--- config.mk ---
export PLATFORM = ihp-sg13g2
export DESIGN_NAME = eject_sched
export DESIGN_NICKNAME = d
export VERILOG_FILES = /design/src/rtl/eject_sched_pkg.sv /design/src/rtl/lfsr16.sv /design/src/rtl/eject_sched.sv
export SDC_FILE = /design/constraint.sdc
export NUM_CORES = 1
export LEC_CHECK = 0
export ABC_CLOCK_PERIOD_IN_PS = 2600
export BUFFER_PORTS_ARGS = -buffer_cell sg13g2_buf_2
export CAP_MARGIN = 20
export CELL_PAD_IN_SITES_DETAIL_PLACEMENT = 2
export CELL_PAD_IN_SITES_GLOBAL_PLACEMENT = 2
export CORE_ASPECT_RATIO = 1.25
export CORE_MARGIN = 25
export CORE_UTILIZATION = 37
export DETAILED_ROUTE_END_ITERATION = 10
export PLACE_DENSITY_LB_ADDON = 0.1
export RECOVER_POWER = 50
export SETUP_SLACK_MARGIN = 0.2
export SLEW_MARGIN = 20
export SYNTH_ARGS = -nofsm -noshare
export SYNTH_HDL_FRONTEND = slang
export SYNTH_SLANG_ARGS = --single-unit
--- constraint.sdc ---
create_clock -name clk -period 2.6 [get_ports clk]
set_input_delay 0.52 -clock clk [delete_from_list [all_inputs] [get_ports clk]]
set_output_delay 0.52 -clock clk [all_outputs]
set_load 0.02 [all_outputs]
--- src/rtl/eject_sched_pkg.sv ---
// Shared NoC constants for the ejection scheduler: golden-ID defaults,
// the default-sized golden-ID record and the LFSR feedback tap mask.
package eject_sched_pkg;

   localparam int NUM_NODE_DEF = 16;
   localparam int NUM_SEQ_DEF  = 8;

   // Right-shifting Fibonacci form: taps 16,14,13,11 map to state bits 0,2,3,5.
   localparam logic [15:0] LFSR_TAPS = 16'h002D;

   typedef struct packed {
      logic [$clog2(NUM_NODE_DEF)-1:0] node;
      logic [$clog2(NUM_SEQ_DEF)-1:0]  seq;
   } gold_id_t;

endpackage

--- src/rtl/lfsr16.sv ---
// 16-bit Fibonacci LFSR advancing every cycle; loads seed while reset is high.
module lfsr16
   import eject_sched_pkg::*;
(
   input  logic        clk,
   input  logic        reset,
   input  logic [15:0] seed,
   output logic [15:0] state
);

   logic [15:0] state_q;
   logic [15:0] state_d;

   always_comb begin
      state_d = {^(state_q & LFSR_TAPS), state_q[15:1]};
   end

   always_ff @(posedge clk or posedge reset) begin
      if (reset) state_q <= seed;
      else       state_q <= state_d;
   end

   assign state = state_q;

endmodule

--- src/rtl/eject_sched.sv ---
// Ejection-stage sequencer: random arbitration value, silver pick, golden-ID epochs.
// Credit gating of ejection is built only when EJECT_CREDIT_EN is defined.
module eject_sched
   import eject_sched_pkg::*;
#(
   parameter int          NUM_NODE   = NUM_NODE_DEF,
   parameter int          NUM_SEQ    = NUM_SEQ_DEF,
   parameter int          GOLD_EPOCH = 64,
   parameter int          EJ_DEPTH   = 4,
   parameter logic [15:0] LFSR_SEED  = 16'hACE1
) (
   input  logic                        clk,
   input  logic                        reset,
   input  logic [3:0]                  vld_vec,
   input  logic [3:0]                  gold_vec,
   input  logic                        eject_fire,
   input  logic                        credit_ret,
   output logic [1:0]                  rand_num,
   output logic [3:0]                  silver_vec,
   output logic                        eject_en,
   output logic [$clog2(NUM_NODE)-1:0] golden_node,
   output logic [$clog2(NUM_SEQ)-1:0]  golden_seq,
   output logic                        epoch_start,
   output logic                        err_credit
);

   localparam int NODE_W = $clog2(NUM_NODE);
   localparam int SEQ_W  = $clog2(NUM_SEQ);
   localparam int EP_W   = $clog2(GOLD_EPOCH);

   localparam logic [NODE_W-1:0] NODE_LAST = NODE_W'(NUM_NODE - 1);
   localparam logic [SEQ_W-1:0]  SEQ_LAST  = SEQ_W'(NUM_SEQ - 1);
   localparam logic [EP_W-1:0]   EP_LAST   = EP_W'(GOLD_EPOCH - 1);

   logic [15:0] lfsr_state;

   lfsr16 u_lfsr (
      .clk   (clk),
      .reset (reset),
      .seed  (LFSR_SEED),
      .state (lfsr_state)
   );

   // The LFSR state is itself a flop, so its low bits are the registered value.
   assign rand_num = lfsr_state[1:0];
   logic unused_lfsr;
   assign unused_lfsr = ^lfsr_state[15:2];

   logic [3:0] qual;
   generate
      for (genvar gi = 0; gi < 4; gi++) begin : g_qual
         assign qual[gi] = vld_vec[gi] & ~gold_vec[gi];
      end
   endgenerate

   logic       found;
   logic [1:0] idx;

   always_comb begin
      silver_vec = '0;
      found      = 1'b0;
      idx        = rand_num;
      for (int i = 0; i < 4; i++) begin
         idx = rand_num + 2'(i);
         if (!found && qual[idx]) begin
            silver_vec[idx] = 1'b1;
            found           = 1'b1;
         end
      end
   end

   logic [EP_W-1:0]   ep_cnt_q, ep_cnt_d;
   logic [NODE_W-1:0] node_q, node_d;
   logic [SEQ_W-1:0]  seq_q, seq_d;
   logic              epoch_start_q, epoch_start_d;
   logic              ep_wrap;

   always_comb begin
      ep_wrap       = (ep_cnt_q == EP_LAST);
      ep_cnt_d      = ep_wrap ? '0 : ep_cnt_q + 1'b1;
      epoch_start_d = ep_wrap;
      node_d        = node_q;
      seq_d         = seq_q;
      if (ep_wrap) begin
         if (seq_q == SEQ_LAST) begin
            seq_d  = '0;
            node_d = (node_q == NODE_LAST) ? '0 : node_q + 1'b1;
         end else begin
            seq_d = seq_q + 1'b1;
         end
      end
   end

   // epoch_start resets high: the first cycle out of reset opens an epoch.
   always_ff @(posedge clk or posedge reset) begin
      if (reset) begin
         ep_cnt_q      <= '0;
         node_q        <= '0;
         seq_q         <= '0;
         epoch_start_q <= 1'b1;
      end else begin
         ep_cnt_q      <= ep_cnt_d;
         node_q        <= node_d;
         seq_q         <= seq_d;
         epoch_start_q <= epoch_start_d;
      end
   end

   assign golden_node = node_q;
   assign golden_seq  = seq_q;
   assign epoch_start = epoch_start_q;

`ifdef EJECT_CREDIT_EN
   localparam int              CR_W   = $clog2(EJ_DEPTH + 1);
   localparam logic [CR_W-1:0] CR_MAX = CR_W'(EJ_DEPTH);

   logic [CR_W-1:0] cr_q, cr_d;
   logic            err_q, err_d;

   always_comb begin
      cr_d  = cr_q;
      err_d = err_q;
      case ({eject_fire, credit_ret})
         2'b10: begin
            if (cr_q == '0) err_d = 1'b1;
            else            cr_d  = cr_q - 1'b1;
         end
         2'b01: begin
            if (cr_q == CR_MAX) err_d = 1'b1;
            else                cr_d  = cr_q + 1'b1;
         end
         default: ;
      endcase
   end

   always_ff @(posedge clk or posedge reset) begin
      if (reset) begin
         cr_q  <= CR_MAX;
         err_q <= 1'b0;
      end else begin
         cr_q  <= cr_d;
         err_q <= err_d;
      end
   end

   assign eject_en   = (cr_q != '0);
   assign err_credit = err_q;
`else
   logic unused_credit;
   assign unused_credit = eject_fire ^ credit_ret;
   assign eject_en      = 1'b1;
   assign err_credit    = 1'b0;
`endif

endmodule

Yosys cells after proc, flatten, opt, wreduce, memory -nomap -nowiden:

Cells that the tools add are included.
W data, S select, Z words.

* input port bits: 12
* output and inout bits: 16
* word-level logic and storage cells: 71
* flip-flop bits (word level): 30

* equality and inequality tests: 3
* multiplexer cells: 26
* order comparisons: 8
* add/sub/neg operators: 6
* bitwise operators: 11
* reductions and logical operators: 12

Operators with widths (count)
* $mux W4: 5
* $reduce_xor A16 Y1: 1
* $lt A2 B3 Y1 const B: 4
* $or A4 B4 Y4: 3
* $mux W1: 11
* $bmux W1 S2: 4
* $demux W1 S2: 4
* $ge A2 B1 Y1 const B: 4
* $logic_and A1 B1 Y1: 7
* $add A6 B1 Y6 const B: 1
* $eq A6 B6 Y1 const B: 1
* $mux W6: 1
* $add A2 B2 Y2 const B: 2
* $add A4 B1 Y4 const B: 1
* $and A1 B1 Y1: 4
* $eq A4 B4 Y1 const B: 1
* $not A1 Y1: 4
* $add A3 B1 Y3 const B: 1
* $eq A3 B3 Y1 const B: 1
* $logic_not A1 Y1: 3
* $mux W3: 1
* $add A2 B1 Y2 const B: 1
* $reduce_and A2 Y1: 1

Depth between registers and ports, before layout:

Gate-level depths: netlist (run 1).

* depth in word-level cells: 14
* gate-level depth with buffers: 3
* gate-level depth less buffers: 3

Least setup slack after synthesis (run 1):

OpenSTA, ideal clock, no wires.

* path type: input-to-output
* start point: input gold_vec[2]
* end point: output silver_vec[1]
* required time: 2.080 ns
* arrival time: 0.986 ns
* stages: 3
* setup slack: 1.094 ns
* buffers on the path: 0
* path through: nand2b_1 > o21ai_1 > a221oi_1

* word-level cells in the longest chain between the ends: 14
* elaborated cells on any way between the ends: 26
* classes of those cells: mux (15); bitwise (5); reduce/logical (6)

Ends and longest elaborated chain
* start, declared: RTL line eject_sched.sv:15 `input logic [3:0] gold_vec,`
* $not A1 Y1 *: RTL line eject_sched.sv:52 `assign qual[gi] = vld_vec[gi] & ~gold_vec[gi];`
* $and A1 B1 Y1 *: RTL line eject_sched.sv:52
* $bmux W1 S2: RTL line eject_sched.sv:65 `if (!found && qual[idx]) begin`
* $mux W1 (not written as such): RTL line eject_sched.sv:65
* $mux W1: RTL line eject_sched.sv:65
* $logic_not A1 Y1: RTL line eject_sched.sv:65
* $logic_and A1 B1 Y1: RTL line eject_sched.sv:65
* $mux W1: RTL line eject_sched.sv:65
* $logic_not A1 Y1: RTL line eject_sched.sv:65
* $logic_and A1 B1 Y1: RTL line eject_sched.sv:65
* $mux W1: RTL line eject_sched.sv:65
* $logic_not A1 Y1: RTL line eject_sched.sv:65
* $logic_and A1 B1 Y1: RTL line eject_sched.sv:65
* $mux W4 *: RTL line eject_sched.sv:65
* end, declared: RTL line eject_sched.sv:19 `output logic [3:0] silver_vec,`

Every way passes the cells marked *; elsewhere a longest branch is shown, timed or not. The select of a mux whose other input is x is not followed.

Final worst setup path (run 1):

Ends and elaborated chain as after synthesis.

==> results.toml, run 1 <==
[run_status]
status = "complete, no violations"

[sta]
maxSlewViolCount = 0
hold_ws_ns = 0.1951
setup_violations = 0
skew_ns = 0.002727
drv_fanout = 0
fin_tns_setup_ns = 0
slew_headroom = 0.8681
rsz0062_at_grt = "false"
finalCritPeriodShare = 0.6375
period_needed_ns = 1.658
max_freq_mhz = 603.3
hold_viol = 0
tightest_slew_ns = 0.3307

[die]
ioPinCount = 28
core-area_um2 = 5628
tapCellCount = 0
dieArea_um2 = 15970
rows = 22
die_w_um = 118.2
die_h_um = 135.2
start_util = 0.3817

[clock_network]
clkTransAtPathRegs_ns = 0.04
htreeDepth = 3
root_buffer = "buf_4"
cts_tree = "done"
clk_latency_ns = 0.21
clockBufferDepth = 2
cts_setup_buffers = 0
clock_sinks = 30
hold_buffers = 0
cts_buffers = 9
ctsResizeCount = 0

[finish]
final_common_cell = "dfrbpq_1"
n_fill_cell = 360
final_core_util = 0.4439
final_cell_mix = "dfrbpq_1 (30), buf_2 (23), inv_1 (16)"
final_nets = 146
syn_to_final_growth_pct = 16.30
diodes = 0
drive_gt1_frac = 0.2388
post_layout_nonfiller_instances = 134

[critical_path]
start_kind = "input pin"
critPathRequiredTime_ns = 2.08
r2r-start = "ep_cnt_q[0]$_DFF_PP0_"
worstPathMaxFanout = 6
cp-end-kind = "primary output"
reg2reg_to = "golden_node[0]$_DFFE_PP0P_"
cp.arrival_ns = 1.14
r2r_cells = 3
path_class = "input pin to primary output"
cp-startpoint = "gold_vec[2]"
r2r_slack_ns = 1.59
endpoint = "silver_vec[1]"

[yosys]
postSynthAreaPerCell_um2 = 21.48
ys_seq_elements = 30
ys_seq_area_frac = 0.6841
ys_types = 18
syn_area_um2 = 2148
yosys.area_share.simple = 0.1047
muxShareOfSynthArea = 0
netlist_instances = 100
synth_fp_nets = 112
yosysWarnings = 1
synth_comb_area_leader = "simple AND/OR/NAND/NOR gates"
synth_compound_area_frac = 0.05402
synth_ff_type = "dfrbpq_1"
synth_xor_xnor_area_share = 0.1014

[route]
first_pass_iters = 4
routed_wl_um = 3698
viasPerCell = 5.776
ant_nets = 0
dr_total_vias = 774
dr.first_iter.drc_count = 39
drc = 0
wl_per_cell_um = 27.60

[grt]
grt_max_degree = 9
grt_pass1_vias = 869
antenna_found_initial = 0
grt_usage = 0.03496
grt.overflow.total = 0
grt_pass1_wl_um = 5760

[power_and_ir_drop]
power_leakage_nw = 204.3
max-vdd-ir-drop_mv = 1.401
finalPower_w = 0.0008545
power_density_nw_per_um2 = 342.0

[placed_design]
gp_congestion = 0.5125
dp.cells = 123
port_buffers = 23
hpwl_um = 2804

[min_path]
holdCritPathClass = "flop to flop"

[flow_run]
max_cap_viol_count = 0
==> state kept, by name, indices dropped and copies added, names as in the netlist <==
name,count
epoch_start,1
u_lfsr.state,16
ep_cnt_q,6
golden_node,4
golden_seq,3
==> per-stage QoR <==
stage               worst slack, ns  cell area, um2
finish                       0.9424            2498
global placement             0.9807            2357
global route                 0.8812            2498
CTS                          0.9374            2498
floorplan                     1.094            2148
detailed placement           0.9370            2357
==> routing by layer <==
metal / vias up / GRT usage / wire, um
Metal1: 416 / - / -
Metal2: 356 / 0.08967 / 2036
Metal3: 2 / 0.05470 / 1655
Metal4: 0 / 0 / 7
Metal5: - / 0 / 0
==> cells by family after synthesis <==
| kind of cell | count (synthesis) |
|---|---|
| flops | 30 |
| simple gates | 25 |
| buf+inv | 18 |
| xor+xnor | 15 |
| compound gates | 10 |
| other cells | 2 |
==> power by group <==
group / switching [W] / internal [W]
registers: 0 / 0.000596
clock network: 0.000106 / 0.000128
logic: 0.0000154 / 0.00000876
==> how the worst min path moves through the flow <==
stage	startpoint	end	cells past startpoint
2_1_floorplan	u_lfsr.state[11]$_DFF_PP1_	u_lfsr.state[10]$_DFF_PP1_	0
3_3_place_gp	u_lfsr.state[4]$_DFF_PP0_	u_lfsr.state[3]$_DFF_PP0_	0
3_5_place_dp	u_lfsr.state[7]$_DFF_PP1_	u_lfsr.state[6]$_DFF_PP1_	0
4_1_cts	u_lfsr.state[7]$_DFF_PP1_	u_lfsr.state[6]$_DFF_PP1_	0
5_1_grt	u_lfsr.state[7]$_DFF_PP1_	u_lfsr.state[6]$_DFF_PP1_	0
6_report	u_lfsr.state[7]$_DFF_PP1_	u_lfsr.state[6]$_DFF_PP1_	0
==> cells in the mapped netlist, drive strengths merged (3+ instances only) <==
cell | n | area, um2
xnor2 | 10 | 145.2
dfrbpq | 30 | 1470
a221oi | 4 | 58.06
nand3 | 3 | 27.22
xor2 | 5 | 72.58
buf | 4 | 29.03
nand2 | 7 | 50.80
nor3 | 4 | 36.29
nand2b | 4 | 36.29
nand4 | 4 | 43.55
inv | 14 | 76.20
o21ai | 4 | 36.29
==> worst max-delay path, stage by stage <==
cell      delay (ns)
buf_2           0.06
nand2b_1        0.19
o21ai_1         0.13
a221oi_1        0.11
buf_2           0.13
==> cell type report <==
class | count | area, um2 | area share
clock buffers | 9 | 130.6 | 0.05229
clock inverters | 2 | 10.89 | 0.004357
inverters | 14 | 76.20 | 0.03050
multi-input cells | 50 | 558.8 | 0.2237
flip-flops and latches | 30 | 1470 | 0.5882
tie cells | 2 | 14.52 | 0.005810
repair buffers | 27 | 237.7 | 0.09513
(Power assumes the default switching activity.)
==> run 2: changes to the inputs <==
- ABC_CLOCK_PERIOD_IN_PS: 2600 -> 1700
- CORE_UTILIZATION: 37 -> 36
- clock period: 2.6 -> 1.7 ns (I/O delays scaled with it)
==> run 2 against run 1 <==
- worst hold slack improved by 0.0012 ns
- worst setup slack worse by 0.57 ns
- clock-buffer cell count did not move
- cell count grew 0.75%
- die area is 1.7% higher
- register-to-register slack lost 0.91 ns
- non-clock buffer count is 1 higher
- clock skew grew 0.0017 ns
- sequential power rose by 53%
- final area is 0.29% higher
- via count fell by 3.0%
- sequential share of layout area down 0.17 points
- critical path type is now flop to primary output
- largest cell class unchanged
- highest routed layer is now Metal3
==> results.toml, run 2 (synthesis results as in run 1) <==
[route]
wl_per_cell_um = 28.01
dr.first_iter.drc_count = 43
wirelength_metal2_um = 2084
metal4_wirelength_um = 0
drc = 0
ant_nets = 0
dr_total_vias = 751
viasPerCell = 5.563
first_pass_iters = 4
wl_metal3_um = 1696
routed_wl_um = 3781

[finish]
seqCellArea_um2 = 1470
drive_gt1_frac = 0.2370
largest_reg_flops = 16
final_nets = 147
n_fill_cell = 375
syn_to_final_growth_pct = 16.64
multiInputGateArea_um2 = 558.8
final_common_cell = "dfrbpq_1"
design_area_um2 = 2506
final_cell_mix = "dfrbpq_1 (30), buf_2 (23), inv_1 (16)"
diodes = 0

[grt]
metal2_usage = 0.09115
grtUsagemetal3 = 0.05681
grt_pass1_wl_um = 5925
grt_usage = 0.03589
grt_pass1_vias = 872
grt_max_degree = 9
antenna_found_initial = 0
top_usage_layer = "Metal2"
grt.overflow.total = 0
grtUsagemetal4 = 0

[min_path]
min_from = "u_lfsr.state[11]$_DFF_PP1_"
whs_path_depth = 0
whs_endpoint = "u_lfsr.state[10]$_DFF_PP1_"
holdCritPathClass = "flop to flop"

[clock_network]
clockBufferDepth = 2
root_buffer = "buf_4"
cts_buffers = 9
cts_tree = "done"
clk_latency_ns = 0.21
ctsResizeCount = 0
htreeDepth = 3
cts_setup_buffers = 0
clkTransAtPathRegs_ns = 0.04
hold_buffers = 0
clock_sinks = 30

[die]
start_util = 0.3764
dieArea_um2 = 16240
die_w_um = 119.1
core-area_um2 = 5708
rows = 22
tapCellCount = 0
die_h_um = 136.4
ioPinCount = 28

[run_status]
status = "complete, no violations"

[critical_path]
slowest_stage = "dfrbpq_1"
max_stage_delay_ns = 0.24
cp.arrival_ns = 0.98
critPathRequiredTime_ns = 1.36
reg2reg_to = "golden_node[2]$_DFFE_PP0P_"
r2r_slack_ns = 0.68
r2r-start = "ep_cnt_q[0]$_DFF_PP0_"
cp-end-kind = "primary output"
start_kind = "flop"
cp_cell_sequence = "inv_1 -> a22oi_1 -> a221oi_1 -> buf_2"
worstPathMaxFanout = 7
path_class = "flop to primary output"
r2r_cells = 3

[sta]
period_needed_ns = 1.324
setup_violations = 0
fin_tns_setup_ns = 0
hold_viol = 0
maxSlewViolCount = 0
tightest_slew_ns = 0.3411
finalCritPeriodShare = 0.7790
skew_ns = 0.004456
rsz0062_at_grt = "false"
slew_headroom = 0.8640
worst_slack_ns = 0.3758
max_freq_mhz = 755.2
drv_fanout = 0

[power_and_ir_drop]
power_leakage_nw = 208.4
max-vdd-ir-drop_mv = 2.406
power_density_nw_per_um2 = 521.0

[placed_design]
port_buffers = 23
dpl_worst_slack_ns = 0.4228
dpl-instance-area_um2 = 2364
gp_congestion = 0.5216
hpwl_um = 2831

[flow_run]
max_cap_viol_count = 0
==> run 2: cell count changes in the layout (fill, tap and decap cells not counted) <==
cell   previous run  this run
buf_1             4         5
==> run 2: per-layer routing <==
layer | up-vias | part of all wire
Metal1 | 418 | -
Metal4 | 0 | 0
Metal5 | - | 0
Metal2 | 333 | 0.55
Metal3 | 0 | 0.45
==> run 2: worst max-delay path by stage <==
stage	startpoint	to	slack, ns	cells past startpoint
after floorplan	gold_vec[2]	silver_vec[1]	0.55	3
after CTS	u_lfsr.state[1]$_DFF_PP0_	silver_vec[0]	0.35	4
after global placement	gold_vec[2]	silver_vec[1]	0.44	5
after detailed placement	gold_vec[0]	silver_vec[2]	0.42	5
final	u_lfsr.state[1]$_DFF_PP0_	silver_vec[0]	0.38	4
after global routing	u_lfsr.state[1]$_DFF_PP0_	silver_vec[0]	0.26	4
==> run 2: area by class of cell <==
class                      instances  area share
clock buffer                       9     0.05214
clock inverter                     2    0.004345
inverter                          14     0.03041
multi-input combinational         50      0.2230
sequential                        30      0.5865
tie                                2    0.005793
timing repair buffer              28     0.09776
==> run 2: where the power goes <==
group          switching (W)  internal, W
Combinational      0.0000230    0.0000137
Clock               0.000160     0.000196
Sequential                 0     0.000912
Total               0.000183      0.00112
==> run 2: worst max-delay path: cells and delay by family (launching register included) <==
kind | cells | cell delay [ns]
buf+inv | 2 | 0.28
compound gates | 2 | 0.26
flops | 1 | 0.24
==> run 2: per-stage QoR <==
step	cells	util	power [W]	hold slack (ns)
6_report	135	0.4390	0.001305	0.1964
5_1_grt	135	0.4390	0.001351	0.2041
4_1_cts	135	0.4390	0.001315	0.1979
3_5_place_dp	124	0.4142	0.0009574	0.1853
3_3_place_gp	124	0.4142	0.0009561	0.1860
2_1_floorplan	100	-	0.0009412	0.1836
